### src/rtl/frame_writer_if.sv
// Upstream word stream into frame_writer: valid/ready handshake carrying one
// frame word plus a start-of-frame marker. The source drives the master
// modport, frame_writer uses the slave modport.
interface frame_writer_if #(
  parameter int WORD_W = 32
);
  logic              in_valid;
  logic              in_ready;
  logic [WORD_W-1:0] in_data;
  logic              in_sof;

  modport master (
    output in_valid,
    output in_data,
    output in_sof,
    input  in_ready
  );

  modport slave (
    input  in_valid,
    input  in_data,
    input  in_sof,
    output in_ready
  );
endinterface

### src/rtl/frame_writer.sv
// frame_writer: producer side of the 16-word frame register file.
// Collects a stream of words into a 4x4 frame (word k -> slot k), then
// commits it with a two-cycle write strobe: the small group (Small_or_Big=0)
// first, then the big group (Small_or_Big=1) together with frame_done.
// Optional build macro FRAME_WRITER_BYTE_SWAP_EN: byte-reverse every captured
// word before storage (WORD_W must then be 32). Handshake and timing are the
// same in both builds.
module frame_writer #(
  parameter int WORD_W    = 32,
  parameter int NUM_WORDS = 16
) (
  input  logic              clk,
  input  logic              rst_n,
  frame_writer_if.slave     bus,
  output logic [WORD_W-1:0] frame_0_out,
  output logic [WORD_W-1:0] frame_1_out,
  output logic [WORD_W-1:0] frame_2_out,
  output logic [WORD_W-1:0] frame_3_out,
  output logic [WORD_W-1:0] frame_4_out,
  output logic [WORD_W-1:0] frame_5_out,
  output logic [WORD_W-1:0] frame_6_out,
  output logic [WORD_W-1:0] frame_7_out,
  output logic [WORD_W-1:0] frame_8_out,
  output logic [WORD_W-1:0] frame_9_out,
  output logic [WORD_W-1:0] frame_10_out,
  output logic [WORD_W-1:0] frame_11_out,
  output logic [WORD_W-1:0] frame_12_out,
  output logic [WORD_W-1:0] frame_13_out,
  output logic [WORD_W-1:0] frame_14_out,
  output logic [WORD_W-1:0] frame_15_out,
  output logic              write,
  output logic              Small_or_Big,
  output logic              frame_done,
  output logic              busy
);

  typedef enum logic [1:0] {
    ST_COLLECT  = 2'd0,
    ST_WR_SMALL = 2'd1,
    ST_WR_BIG   = 2'd2
  } state_t;

  state_t            state_r;
  logic [3:0]        idx_r;
  logic [WORD_W-1:0] frame_r [NUM_WORDS];
  logic              write_r;
  logic              small_or_big_r;
  logic              frame_done_r;

  // Word transformation applied on capture (identity unless byte swap is built in).
  function automatic logic [WORD_W-1:0] store_word(input logic [WORD_W-1:0] w);
`ifdef FRAME_WRITER_BYTE_SWAP_EN
    store_word = {w[7:0], w[15:8], w[23:16], w[31:24]};
`else
    store_word = w;
`endif
  endfunction

  // Collect/commit FSM; strobe outputs are registered so they are set on the
  // same edge that enters the state they belong to.
  always_ff @(posedge clk) begin
    if (!rst_n) begin
      state_r        <= ST_COLLECT;
      idx_r          <= 4'd0;
      write_r        <= 1'b0;
      small_or_big_r <= 1'b0;
      frame_done_r   <= 1'b0;
      for (int i = 0; i < NUM_WORDS; i++) begin
        frame_r[i] <= '0;
      end
    end else begin
      case (state_r)
        ST_COLLECT: begin
          write_r        <= 1'b0;
          small_or_big_r <= 1'b0;
          frame_done_r   <= 1'b0;
          // in_ready is high throughout COLLECT once out of reset, so a
          // valid word here is always a transfer.
          if (bus.in_valid) begin
            if (bus.in_sof) begin
              // Restart: slot 0 is rewritten, older slots are left as-is.
              frame_r[0] <= store_word(bus.in_data);
              idx_r      <= 4'd1;
            end else begin
              frame_r[idx_r] <= store_word(bus.in_data);
              if (idx_r == 4'd15) begin
                idx_r   <= 4'd0;
                state_r <= ST_WR_SMALL;
                write_r <= 1'b1;
              end else begin
                idx_r <= idx_r + 4'd1;
              end
            end
          end
        end
        ST_WR_SMALL: begin
          write_r        <= 1'b1;
          small_or_big_r <= 1'b1;
          frame_done_r   <= 1'b1;
          state_r        <= ST_WR_BIG;
        end
        ST_WR_BIG: begin
          write_r        <= 1'b0;
          small_or_big_r <= 1'b0;
          frame_done_r   <= 1'b0;
          state_r        <= ST_COLLECT;
        end
        default: begin
          write_r        <= 1'b0;
          small_or_big_r <= 1'b0;
          frame_done_r   <= 1'b0;
          idx_r          <= 4'd0;
          state_r        <= ST_COLLECT;
        end
      endcase
    end
  end

  assign bus.in_ready = (state_r == ST_COLLECT) && rst_n;
  assign busy         = (state_r != ST_COLLECT);
  assign write        = write_r;
  assign Small_or_Big = small_or_big_r;
  assign frame_done   = frame_done_r;

  assign frame_0_out  = frame_r[0];
  assign frame_1_out  = frame_r[1];
  assign frame_2_out  = frame_r[2];
  assign frame_3_out  = frame_r[3];
  assign frame_4_out  = frame_r[4];
  assign frame_5_out  = frame_r[5];
  assign frame_6_out  = frame_r[6];
  assign frame_7_out  = frame_r[7];
  assign frame_8_out  = frame_r[8];
  assign frame_9_out  = frame_r[9];
  assign frame_10_out = frame_r[10];
  assign frame_11_out = frame_r[11];
  assign frame_12_out = frame_r[12];
  assign frame_13_out = frame_r[13];
  assign frame_14_out = frame_r[14];
  assign frame_15_out = frame_r[15];

endmodule

### src/flat_wrapper.sv
// flat-port wrapper written by rule: the top's interface ports become plain ports
module frame_writer_flat 
#(
  parameter int WORD_W    = 32,
  parameter int NUM_WORDS = 16
)
  (clk, rst_n, frame_0_out, frame_1_out, frame_2_out, frame_3_out, frame_4_out, frame_5_out, frame_6_out, frame_7_out, frame_8_out, frame_9_out, frame_10_out, frame_11_out, frame_12_out, frame_13_out, frame_14_out, frame_15_out, write, Small_or_Big, frame_done, busy, bus_in_valid, bus_in_data, bus_in_sof, bus_in_ready);
  frame_writer_if #(.WORD_W(WORD_W)) bus_i ();
  input  logic clk;
  input  logic rst_n;
  output logic [WORD_W-1:0] frame_0_out;
  output logic [WORD_W-1:0] frame_1_out;
  output logic [WORD_W-1:0] frame_2_out;
  output logic [WORD_W-1:0] frame_3_out;
  output logic [WORD_W-1:0] frame_4_out;
  output logic [WORD_W-1:0] frame_5_out;
  output logic [WORD_W-1:0] frame_6_out;
  output logic [WORD_W-1:0] frame_7_out;
  output logic [WORD_W-1:0] frame_8_out;
  output logic [WORD_W-1:0] frame_9_out;
  output logic [WORD_W-1:0] frame_10_out;
  output logic [WORD_W-1:0] frame_11_out;
  output logic [WORD_W-1:0] frame_12_out;
  output logic [WORD_W-1:0] frame_13_out;
  output logic [WORD_W-1:0] frame_14_out;
  output logic [WORD_W-1:0] frame_15_out;
  output logic write;
  output logic Small_or_Big;
  output logic frame_done;
  output logic busy;
  input wire logic [$bits(bus_i.in_valid)-1:0] bus_in_valid;
  input wire logic [$bits(bus_i.in_data)-1:0] bus_in_data;
  input wire logic [$bits(bus_i.in_sof)-1:0] bus_in_sof;
  output wire logic [$bits(bus_i.in_ready)-1:0] bus_in_ready;
  assign bus_i.in_valid = bus_in_valid;
  assign bus_i.in_data = bus_in_data;
  assign bus_i.in_sof = bus_in_sof;
  assign bus_in_ready = bus_i.in_ready;
  frame_writer #(.WORD_W(WORD_W), .NUM_WORDS(NUM_WORDS)) u_core (.clk(clk), .rst_n(rst_n), .bus(bus_i), .frame_0_out(frame_0_out), .frame_1_out(frame_1_out), .frame_2_out(frame_2_out), .frame_3_out(frame_3_out), .frame_4_out(frame_4_out), .frame_5_out(frame_5_out), .frame_6_out(frame_6_out), .frame_7_out(frame_7_out), .frame_8_out(frame_8_out), .frame_9_out(frame_9_out), .frame_10_out(frame_10_out), .frame_11_out(frame_11_out), .frame_12_out(frame_12_out), .frame_13_out(frame_13_out), .frame_14_out(frame_14_out), .frame_15_out(frame_15_out), .write(write), .Small_or_Big(Small_or_Big), .frame_done(frame_done), .busy(busy));
endmodule
### config.mk
export PLATFORM = asap7
export DESIGN_NAME = frame_writer_flat
export DESIGN_NICKNAME = d
export VERILOG_FILES = /design/src/rtl/frame_writer_if.sv /design/src/rtl/frame_writer.sv /design/src/flat_wrapper.sv
export SDC_FILE = /design/constraint.sdc
export NUM_CORES = 1
export LEC_CHECK = 0
export ABC_AREA = 1
export BUFFER_PORTS_ARGS = -buffer_cell BUFx3_ASAP7_75t_R
export CAP_MARGIN = 30
export CORE_ASPECT_RATIO = 0.75
export CORE_MARGIN = 1.5
export CORE_UTILIZATION = 52
export CORNER = TC
export CTS_BUF_LIST = BUFx4_ASAP7_75t_R BUFx8_ASAP7_75t_R
export DETAILED_ROUTE_END_ITERATION = 6
export GPL_TIMING_DRIVEN = 0
export PLACE_DENSITY = 0.8
export SLEW_MARGIN = 30
export SYNTH_ARGS = -nofsm -noshare
export SYNTH_HDL_FRONTEND = slang
export SYNTH_SLANG_ARGS = --single-unit
### constraint.sdc
# times in ps, capacitances in fF
create_clock -name clk -period 271 [get_ports clk]
set_input_delay 13.55 -clock clk [delete_from_list [all_inputs] [get_ports clk]]
set_output_delay 13.55 -clock clk [all_outputs]
set_load 5 [all_outputs]
==> load_flow_metrics.sql, run 1 <==
INSERT INTO impl_metrics (metric_group, metric, value, unit) VALUES
('worst_setup_path', 'ff_to_ff_setup_slack', '-11', 'ps'),
('die', 'die_area', '824', 'um2'),
('timing', 'setup_viol', '26', ''),
('flow_run', 'drv.max_cap_violation_count', '0', ''),
('power', 'p_clk_share', '40.2', '%'),
('final_layout', 'utilization', '67.1', '%'),
('synth', 'synth_compound_gate_area_share', '17.0', '%'),
('worst_hold_path', 'timing.hold.worst.class', 'primary input to flip-flop', ''),
('worst_hold_path', 'min_delay_path_depth', '5', ''),
('timing', 'maxSlewViolCount', '0', ''),
('timing', 'timing_worst_slew_pin_value', '92.1', 'ps'),
('power', 'switching_power', '1150', 'uW'),
('worst_setup_path', 'data_required_time_of_the_critical_path', '353', 'ps'),
('synth', 'synth_cell_types', '20', ''),
('drt', 'vias', '24800', ''),
('worst_setup_path', 'cpPeakStageDelay', '70', 'ps'),
('worst_setup_path', 'critPathCaptureType', 'flip-flop', ''),
('clock_tree', 'number_of_buffers_created_by_cts', '57', ''),
('drt', 'drt-pass1-iter-count', '4', ''),
('final_layout', 'n_antenna_cell', '0', ''),
('power', 'powerDensity', '10700', 'mW/mm2'),
('clock_tree', 'worstSkewPairLatency', '91', 'ps'),
('final_layout', 'final_cell_count_no_fill', '3380', ''),
('drt', 'route.final.wire_length', '9.95', 'mm'),
('power', 'worst_ir_drop_vdd', '5.80', 'mV'),
('timing', 'post-route-worst-setup-slack', '-10.9', 'ps'),
('synth', 'synthesis.nets', '2447', ''),
('timing', 'post-route-period-util', '104', '%'),
('clock_tree', 'clkTransAtPathRegs', '16', 'ps'),
('power', 'comb_power_share', '10.0', '%'),
('final_layout', 'final_common_cell', 'BUFx3', ''),
('power', 'internal_pwr_total', '3490', 'uW'),
('global_route', 'grt.overflow.total', '0', ''),
('status', 'run_status', 'finished with violations', ''),
('power', 'netSwitchingFraction', '24.8', '%'),
('drt', 'wl_per_cell', '2.94', 'um'),
('synth', 'post_synthesis_instance_total', '2411', ''),
('clock_tree', 'cts-htree-levels', '2', ''),
('final_layout', 'fin_nets', '3169', ''),
('final_layout', 'n_fill_cell', '3037', ''),
('die', 'chipHeight', '25.2', 'um'),
('place', 'placedInstanceArea', '394', 'um2'),
('synth', 'post-synth-top-area-fraction', '44.2', '%'),
('drt', 'ratio_of_routed_vias_to_standard_cells', '7.33', ''),
('timing', 'final.setup_skew', '6.72', 'ps'),
('timing', 'relSlewSlack', '71.2', '%'),
('status', 'failing_checks', 'setup timing', ''),
('timing', 'hold_violations', '0', ''),
('final_layout', 'final_cell_mix', 'BUFx3, INVx1, DFFHQNx1', ''),
('die', 'boundaryPins', '553', ''),
('global_route', 'grt_max_degree', '15', ''),
('synth', 'post_synth_and_or_nand_nor_area_fraction', '26.4', '%'),
('place', 'post-place-cells', '3134', ''),
('synth', 'post_synth_instance_area', '343', 'um2'),
('die', 'die_width', '32.7', 'um'),
('place', 'dp_hpwl', '7.41', 'mm'),
('drt', 'drc_errors', '0', ''),
('die', 'core-area', '647', 'um2'),
('final_layout', 'area_delta_synth_final', '26.6', '%'),
('synth', 'post_synth_fa_ha_maj_area_fraction', '0', '%'),
('clock_tree', 'clock_root_buffer', 'BUFx8', ''),
('synth', 'flip_flop_and_latch_count_after_synthesis', '520', ''),
('worst_setup_path', 'reg2reg_from', 'u_core.state_r[0]$_SDFFE_PN0P_', ''),
('worst_setup_path', 'start_kind', 'flip-flop', ''),
('synth', 'synth_xor_area_share', '0', '%'),
('worst_setup_path', 'timing.setup.critical_path_class', 'flip-flop to flip-flop', ''),
('global_route', 'first_global_vias', '22800', ''),
('synth', 'synth.top_cells.by_area', 'DFFHQNx1, NAND3x1, OAI21x1', ''),
('worst_hold_path', 'holdPathEnd', 'u_core.frame_r[2][2]$_SDFFCE_PN0P_', ''),
('drt', 'initialDrtViolationCount', '499', ''),
('synth', 'seq_area_frac_synth', '44.2', '%');
==> Yosys cell counts <==
master / n
NAND3x2: 1
INVx1: 521
BUFx4f: 7
NAND3x1: 480
OAI21x1: 488
AO21x1: 9
BUFx2: 105
DFFHQNx1: 520
OA211x2: 1
OA21x2: 4
INVx2: 6
NAND2x1: 104
AND3x1: 3
NOR2x2: 5
NOR2x1: 15
AOI21x1: 2
NOR3x1: 1
AND2x2: 11
NAND2x2: 4
BUFx3: 124
==> timing repair <==
item	in CTS	in global routing
setup buffers	30	29
hold buffers	79	0
resized for setup	155	152
endpoints found under the setup margin	468	486
pin swaps	14	22
gates cloned	10	8
endpoints found under the hold margin	204	0
==> sequential cells by signal, indices dropped and copies added, names as in the netlist <==
name / count
u_core.Small_or_Big: 1
u_core.frame_r: 512
u_core.idx_r: 4
u_core.state_r: 2
u_core.write: 1
==> worst max-delay path by stage <==
| stage | start | endpoint | slack [ps] | cells after the start |
|---|---|---|---|---|
| 6_report | u_core.state_r[0]$_SDFFE_PN0P_ | u_core.frame_r[9][20]$_SDFFCE_PN0P_ | -11 | 7 |
| 2_1_floorplan | u_core.state_r[1]$_SDFFE_PN0P_ | u_core.frame_r[10][10]$_SDFFCE_PN0P_ | -5 | 6 |
| 3_3_place_gp | u_core.state_r[1]$_SDFFE_PN0P_ | u_core.frame_r[2][25]$_SDFFCE_PN0P_ | -55 | 7 |
| 3_5_place_dp | u_core.state_r[1]$_SDFFE_PN0P_ | u_core.frame_r[2][22]$_SDFFCE_PN0P_ | -57 | 7 |
| 4_1_cts | u_core.state_r[0]$_SDFFE_PN0P_ | u_core.frame_r[4][19]$_SDFFCE_PN0P_ | -3 | 7 |
| 5_1_grt | u_core.state_r[0]$_SDFFE_PN0P_ | u_core.frame_r[9][20]$_SDFFCE_PN0P_ | -13 | 7 |
==> layer usage <==
metal | up-vias | global-route usage, % | wire length (um)
M4 | 471 | 5.28 | 1310
M7 | - | 0 | 0
M3 | 1833 | 26.8 | 4550
M2 | 13500 | 31.9 | 3620
M6 | 0 | 0 | 2
M5 | 6 | 3.95 | 471
M1 | 8919 | - | -
==> cells by family (layout without fill, tap and decap cells) <==
| group | after synthesis | after routing |
|---|---|---|
| AOI/OAI and AO/OA | 504 | 504 |
| buffers and inverters | 763 | 1529 |
| DFF | 520 | 520 |
| and+or+nand+nor | 624 | 624 |
==> critical path, delay by kind of cell, from the launching register on <==
kind	cells	cell delay, ps
compound gates	1	15
buf+inv	3	83
flops	1	70
simple gates	3	77
==> per-stage QoR <==
stage,setup WS (ps),TNS (ps),total power [uW]
after floorplan,-5.36,-897,2680
after detailed placement,-57.2,-13450,2770
after CTS,-3.02,-29.1,4610
after global placement,-54.8,-12305,2760
final,-10.9,-58.1,4650
after global routing,-13.2,-432,4730
==> final cells by class <==
| cell class | instances | area (um2) | area share, % |
|---|---|---|---|
| Buffer | 224 | 24.2 | 5.58 |
| Tap cell | 203 | 5.92 | 1.36 |
| Sequential cell | 520 | 152 | 34.9 |
| Inverter | 527 | 23.2 | 5.35 |
| Multi-Input combinational cell | 1128 | 154 | 35.4 |
| Timing Repair Buffer | 675 | 59.7 | 13.8 |
| Clock buffer | 93 | 14.9 | 3.43 |
| Clock inverter | 10 | 0.627 | 0.144 |
==> power by group through the flow <==
stage          combinational (uW)  clock (uW)  sequential (uW)
6_report                      463        1870             2310
5_1_grt                       476        1940             2310
4_1_cts                       429        1870             2320
3_5_place_dp                  378           0             2390
3_3_place_gp                  375           0             2390
2_1_floorplan                 293           0             2390
No activity file was read; power rests on OpenSTA's default activity.
==> run 2, diff against run 1 <==
--- a/config.mk
+++ b/config.mk
@@ -7,7 +7,6 @@
 export LEC_CHECK = 0
 export ABC_AREA = 1
 export BUFFER_PORTS_ARGS = -buffer_cell BUFx3_ASAP7_75t_R
-export CAP_MARGIN = 30
 export CORE_ASPECT_RATIO = 0.75
 export CORE_MARGIN = 1.5
 export CORE_UTILIZATION = 52
@@ -16,6 +15,7 @@
 export DETAILED_ROUTE_END_ITERATION = 6
 export GPL_TIMING_DRIVEN = 0
 export PLACE_DENSITY = 0.8
+export REMOVE_ABC_BUFFERS = 1
 export SLEW_MARGIN = 30
 export SYNTH_ARGS = -nofsm -noshare
 export SYNTH_HDL_FRONTEND = slang
==> load_flow_metrics.sql, run 2 (same netlist as run 1, synthesis figures left out) <==
INSERT INTO impl_metrics (metric_group, metric, value, unit) VALUES
('status', 'run_status', 'finished with violations', ''),
('status', 'failing_checks', 'setup timing', ''),
('die', 'initial_core_util', '53.0', '%'),
('drt', 'drt-pass1-iter-count', '4', ''),
('timing', 'fin_setup_tns', '-18210', 'ps'),
('worst_setup_path', 'start_kind', 'flip-flop', ''),
('drt', 'm4RoutedLength', '1.58', 'mm'),
('global_route', 'first_global_vias', '22500', ''),
('drt', 'routedLengthm2', '3.46', 'mm'),
('power', 'switching_power', '1170', 'uW'),
('final_layout', 'fin_nets', '3203', ''),
('clock_tree', 'cts.sinks', '520', ''),
('die', 'chipHeight', '25.2', 'um'),
('clock_tree', 'clk_path_buf_depth', '3', ''),
('worst_setup_path', 'critPathCaptureType', 'flip-flop', ''),
('clock_tree', 'number_of_buffers_created_by_cts', '58', ''),
('die', 'core-area', '647', 'um2'),
('timing', 'setup_viol', '507', ''),
('timing', 'hold_violations', '0', ''),
('clock_tree', 'cts-htree-levels', '2', ''),
('final_layout', 'footprint_of_the_multi_input_gates', '161', 'um2'),
('timing', 'maxSlewViolCount', '0', ''),
('final_layout', 'n_antenna_cell', '0', ''),
('power', 'sequentialPowerShare', '48.7', '%'),
('timing', 'rsz0062_at_grt', 'true', ''),
('clock_tree', 'worstSkewPairLatency', '91', 'ps'),
('place', 'dp_hpwl', '6.78', 'mm'),
('worst_setup_path', 'path_max_fanout', '12', ''),
('worst_setup_path', 'timing.reg2reg.worst_path_depth', '11', ''),
('drt', 'drc_errors', '0', ''),
('worst_setup_path', 'arrival', '412', 'ps'),
('die', 'die_area', '824', 'um2'),
('clock_tree', 'tritoncts', 'built', ''),
('final_layout', 'final_area', '463', 'um2'),
('drt', 'postRouteAntennaNets', '0', ''),
('final_layout', 'seqCellArea', '152', 'um2'),
('final_layout', 'largest_register_ff_count', '512', ''),
('power', 'worst_ir_drop_vdd', '4.93', 'mV'),
('timing', 'final.setup_skew', '7.05', 'ps'),
('drt', 'vias', '25400', ''),
('global_route', 'global_route.usage.total', '14.0', '%'),
('clock_tree', 'clkTransAtPathRegs', '17', 'ps'),
('power', 'cell_leakage_power', '0.519', 'uW'),
('power', 'p_clk_share', '39.6', '%'),
('drt', 'initialDrtViolationCount', '392', ''),
('timing', 'relSlewSlack', '53.4', '%'),
('global_route', 'grt_max_degree', '35', ''),
('final_layout', 'largest_registers', 'u_core.frame_r x512, u_core.idx_r x4, u_core.state_r x2', ''),
('flow_run', 'drv.max_cap_violation_count', '0', ''),
('power', 'netSwitchingFraction', '24.7', '%'),
('worst_setup_path', 'timing.setup.critical_path_class', 'flip-flop to flip-flop', ''),
('final_layout', 'final_common_cell', 'BUFx3', ''),
('die', 'num_rows', '81', ''),
('global_route', 'grt.overflow.total', '0', ''),
('timing', 'fin_crit', '332', 'ps'),
('die', 'boundaryPins', '553', ''),
('place', 'placedInstanceArea', '402', 'um2'),
('power', 'powerDensity', '10300', 'mW/mm2'),
('drt', 'wl_per_cell', '2.98', 'um'),
('final_layout', 'max_flop_register', 'u_core.frame_r', ''),
('die', 'die_width', '32.7', 'um'),
('worst_hold_path', 'min_delay_path_depth', '4', ''),
('place', 'buffer_ports.inserted', '552', ''),
('power', 'comb_power_share', '11.7', '%'),
('power', 'internal_pwr_total', '3580', 'uW'),
('timing', 'post-route-period-util', '122', '%'),
('power', 'design_power_total', '4760', 'uW'),
('place', 'finalWeightedCongestion', '0.566', ''),
('drt', 'route.final.wire_length', '10.2', 'mm'),
('timing', 'timing_worst_slew_pin_value', '149', 'ps'),
('final_layout', 'drive_above_1_share', '37.2', '%'),
('final_layout', 'n_fill_cell', '2581', ''),
('drt', 'm3WireLength', '4.72', 'mm'),
('clock_tree', 'clock_root_buffer', 'BUFx8', ''),
('final_layout', 'final_cell_mix', 'BUFx3, INVx1, DFFHQNx1', ''),
('final_layout', 'area_delta_synth_final', '34.9', '%'),
('timing', 'fmax', '3010', 'MHz'),
('global_route', 'grt_first_pass_wirelength', '14.3', 'mm'),
('worst_hold_path', 'timing.hold.worst.class', 'primary input to flip-flop', ''),
('drt', 'ratio_of_routed_vias_to_standard_cells', '7.44', ''),
('timing', 'post-route-worst-setup-slack', '-60.9', 'ps'),
('worst_setup_path', 'data_required_time_of_the_critical_path', '351', 'ps');
run 2: cell type report:
class,instances,share of cell area (%)
flip-flops and latches,520,32.8
clock buffers,98,3.31
clock inverters,3,0.0945
well taps,203,1.28
repair inverters,1,0.0189
repair buffers,930,22.7
inverters,527,5.04
multi-input cells,1129,34.8
run 2: per-stage QoR:
step           utilization [%]  setup slack [ps]  hold WS (ps)  cells
5_1_grt                   71.5             -67.6       -0.0999   3411
4_1_cts                   68.6             -50.9        0.0331   3302
6_report                  71.5             -60.9          4.99   3411
3_5_place_dp              62.2              -204          51.6   3059
3_3_place_gp              58.4             -1382          51.9   2930
2_1_floorplan                -             -1135          16.6   2175
run 2: worst paths after layout:
path              slack (ps)                                   end                                  from
setup / recovery         -61  u_core.frame_r[12][31]$_SDFFCE_PN0P_        u_core.state_r[0]$_SDFFE_PN0P_
hold / removal             5    u_core.frame_r[9][8]$_SDFFCE_PN0P_                        bus_in_data[8]
setup reg to reg         -61  u_core.frame_r[12][31]$_SDFFCE_PN0P_        u_core.state_r[0]$_SDFFE_PN0P_
hold reg to reg           51  u_core.frame_r[15][10]$_SDFFCE_PN0P_  u_core.frame_r[15][10]$_SDFFCE_PN0P_
run 2: routing by layer:
metal  GRT usage [%]  up-vias  part of all wire, %
M7                 0        -                    0
M6                 0        0                0.030
M5              3.09        4                  3.9
M4              6.11      438                   16
M3              27.3     2090                   46
M2              32.2    13900                   34
M1                 -     8956                    -
run 2: power by group through the flow:
stage	logic [uW]	clock network, uW	registers (uW)
after floorplan	184	0	2390
after global placement	339	0	2390
after detailed placement	412	0	2390
after CTS	492	1880	2320
after global routing	571	1960	2310
final	559	1880	2320
run 2: what timing repair did:
item,4_1_cts,5_1_grt
hold endpoints to repair,412,3
setup endpoints to repair,502,502
setup buffers,83,98
cloned,17,10
pin swaps,32,27
gates resized for setup,172,134
hold buffers,43,3
run 2: worst max-delay path, cell delays in order, from the launching register on:
cell and delay [ps]:
DFFHQNx2 76, NAND3x2 24, NOR2x2 21, BUFx12f 23, BUFx12f 16, BUFx12f 16
BUFx12f 17, BUFx4f 25, BUFx12f 22, BUFx12 33, NAND3x1 22, OAI21x1 17
==> run 3, diff against run 2 <==
==> constraint.sdc (replaced) <==
# times in ps, capacitances in fF
create_clock -name clk -period 271 [get_ports clk]
set_input_delay 27.1 -clock clk [delete_from_list [all_inputs] [get_ports clk]]
set_output_delay 27.1 -clock clk [all_outputs]
set_load 5 [all_outputs]
==> load_flow_metrics.sql, run 3 (same netlist as run 1, synthesis figures left out) <==
INSERT INTO impl_metrics (metric_group, metric, value, unit) VALUES
('die', 'initial_core_util', '53.0', '%'),
('place', 'buffer_ports.inserted', '552', ''),
('clock_tree', 'clkTransAtPathRegs', '17', 'ps'),
('worst_setup_path', 'cpPeakStageDelay', '76', 'ps'),
('power', 'worst_ir_drop_vdd', '4.86', 'mV'),
('final_layout', 'final_cell_mix', 'BUFx3, INVx1, DFFHQNx1', ''),
('timing', 'maxSlewViolCount', '0', ''),
('clock_tree', 'cts.sinks', '520', ''),
('worst_hold_path', 'worst_hold_startpoint', 'bus_in_data[17]', ''),
('global_route', 'first_global_vias', '22300', ''),
('final_layout', 'final_area', '454', 'um2'),
('die', 'num_rows', '81', ''),
('worst_hold_path', 'holdPathEnd', 'u_core.frame_r[10][17]$_SDFFCE_PN0P_', ''),
('timing', 'final.setup_skew', '5.86', 'ps'),
('worst_setup_path', 'timing.setup.critical_path_class', 'flip-flop to flip-flop', ''),
('power', 'powerDensity', '10400', 'mW/mm2'),
('place', 'placedInstanceArea', '402', 'um2'),
('place', 'finalWeightedCongestion', '0.566', ''),
('worst_setup_path', 'crit-reg2reg-capture', 'u_core.frame_r[5][28]$_SDFFCE_PN0P_', ''),
('global_route', 'global_route.usage.total', '13.9', '%'),
('worst_hold_path', 'min_delay_path_depth', '3', ''),
('status', 'run_status', 'finished with violations', ''),
('place', 'dp_hpwl', '6.78', 'mm'),
('die', 'core-area', '647', 'um2'),
('timing', 'hold_violations', '0', ''),
('final_layout', 'largest_register_ff_count', '512', ''),
('drt', 'drc_errors', '0', ''),
('clock_tree', 'clock_root_buffer', 'BUFx8', ''),
('drt', 'wl_per_cell', '2.97', 'um'),
('timing', 'fmax', '3050', 'MHz'),
('global_route', 'grt.overflow.total', '0', ''),
('final_layout', 'utilization', '70.2', '%'),
('die', 'chipHeight', '25.2', 'um'),
('timing', 'setup_viol', '507', ''),
('clock_tree', 'number_of_buffers_created_by_cts', '58', ''),
('worst_setup_path', 'critPathCaptureType', 'flip-flop', ''),
('worst_setup_path', 'timing.reg2reg.worst_path_depth', '10', ''),
('clock_tree', 'tritoncts', 'built', ''),
('status', 'failing_checks', 'setup timing', ''),
('timing', 'fin_setup_tns', '-17449', 'ps'),
('drt', 'route.final.wire_length', '9.96', 'mm'),
('clock_tree', 'worstSkewPairLatency', '90', 'ps'),
('drt', 'initialDrtViolationCount', '454', ''),
('worst_setup_path', 'reg2reg_from', 'u_core.state_r[0]$_SDFFE_PN0P_', ''),
('drt', 'vias', '24900', ''),
('worst_setup_path', 'timing.critical_path.mode_cell', 'BUFx12f', ''),
('worst_setup_path', 'data_required_time_of_the_critical_path', '344', 'ps'),
('timing', 'relSlewSlack', '53.0', '%'),
('worst_setup_path', 'arrival', '402', 'ps'),
('die', 'die_area', '824', 'um2'),
('worst_hold_path', 'timing.hold.worst.class', 'primary input to flip-flop', ''),
('die', 'die_width', '32.7', 'um'),
('worst_setup_path', 'timing.critical_path.cells', 'NAND3x2 > NOR2x2 > BUFx6f > BUFx12f > BUFx12f > BUFx12f > BUFx12f > AO21x2 > BUFx6f > OAI21x1', ''),
('timing', 'post-route-period-util', '121', '%'),
('power', 'cell_leakage_power', '0.507', 'uW'),
('final_layout', 'max_flop_register', 'u_core.frame_r', ''),
('final_layout', 'final_common_cell', 'BUFx3', ''),
('die', 'boundaryPins', '553', ''),
('final_layout', 'drive_above_1_share', '35.6', '%'),
('flow_run', 'drv.max_cap_violation_count', '0', ''),
('global_route', 'grt_first_pass_wirelength', '14.1', 'mm'),
('drt', 'ratio_of_routed_vias_to_standard_cells', '7.42', ''),
('power', 'design_power_total', '4720', 'uW'),
('worst_setup_path', 'start_kind', 'flip-flop', ''),
('worst_setup_path', 'critical_path.startpoint', 'u_core.state_r[0]$_SDFFE_PN0P_', ''),
('timing', 'fin_crit', '328', 'ps'),
('final_layout', 'area_delta_synth_final', '32.5', '%'),
('final_layout', 'n_antenna_cell', '0', ''),
('timing', 'post-route-worst-setup-slack', '-57.4', 'ps'),
('worst_setup_path', 'path_max_fanout', '8', ''),
('timing', 'timing_worst_slew_pin_value', '150', 'ps'),
('place', 'post-place-cells', '3059', ''),
('final_layout', 'fin_nets', '3146', ''),
('clock_tree', 'cts-htree-levels', '2', ''),
('drt', 'postRouteAntennaNets', '0', ''),
('final_layout', 'largest_registers', 'u_core.frame_r x512, u_core.idx_r x4, u_core.state_r x2', ''),
('worst_setup_path', 'ff_to_ff_setup_slack', '-57', 'ps'),
('final_layout', 'final_cell_count_no_fill', '3354', ''),
('global_route', 'grt_max_degree', '35', ''),
('drt', 'drt-pass1-iter-count', '4', ''),
('timing', 'rsz0062_at_grt', 'true', ''),
('clock_tree', 'clk_path_buf_depth', '3', ''),
('worst_setup_path', 'cpMaxStageDelayCell', 'DFFHQNx2', '');
-- run 3: critical path: cells and delay by family (launching register included) --
kind | cells | cell delay (ps)
and+or+nand+nor | 2 | 46
AOI/OAI and AO/OA | 2 | 57
DFF | 1 | 76
buffers and inverters | 6 | 125
-- run 3: layout make-up --
type                       instances  area, um2
timing repair buffer             873       97.6
inverter                         527       23.5
clock inverter                     3      0.437
clock buffer                      98       15.3
timing repair inverter             1     0.0875
sequential                       520        152
tap                              203       5.92
multi-input combinational       1129        160
fill                            2651        193
-- run 3: worst max path at each step --
stage	to	slack [ps]	cells after the start
final	u_core.frame_r[5][28]$_SDFFCE_PN0P_	-57	10
after global routing	u_core.frame_r[5][28]$_SDFFCE_PN0P_	-64	10
after CTS	u_core.frame_r[12][17]$_SDFFCE_PN0P_	-51	11
after detailed placement	u_core.frame_r[13][29]$_SDFFCE_PN0P_	-204	13
after global placement	u_core.frame_r[2][16]$_SDFFCE_PN0P_	-1382	5
after floorplan	u_core.frame_r[2][0]$_SDFFCE_PN0P_	-1135	5
-- run 3: per-layer routing --
metal | part of all wire [%] | wire length [um] | GRT usage (%) | up-vias
M7 | 0.010 | 1 | 0 | -
M6 | 0.010 | 1 | 0 | 2
M5 | 3.8 | 381 | 3.06 | 4
M4 | 15 | 1540 | 6.12 | 431
M3 | 46 | 4620 | 27.0 | 1996
M2 | 34 | 3420 | 31.9 | 13600
M1 | - | - | - | 8848
-- run 3: where the power goes --
group / total (uW) / internal [uW] / switching, uW
combinational: 526 / 184 / 342
clock: 1880 / 1070 / 810
sequential: 2320 / 2300 / 13.0
total: 4720 / 3560 / 1160
-- run 3: through the flow --
stage | hold WS (ps) | worst slack (ps)
finish | 4.86 | -57.4
global route | 0.0751 | -64.2
CTS | 0.121 | -50.9
detailed placement | 51.6 | -204
global placement | 51.9 | -1382
floorplan | 30.2 | -1135
-- run 3: repair_timing --
item / 4_1_cts / 5_1_grt
hold endpoints to repair: 63 / 4
resized for setup: 172 / 73
hold buffers: 17 / 4
cloned: 17 / 4
setup endpoints to repair: 503 / 503
pin swaps: 32 / 17
setup buffers: 83 / 72
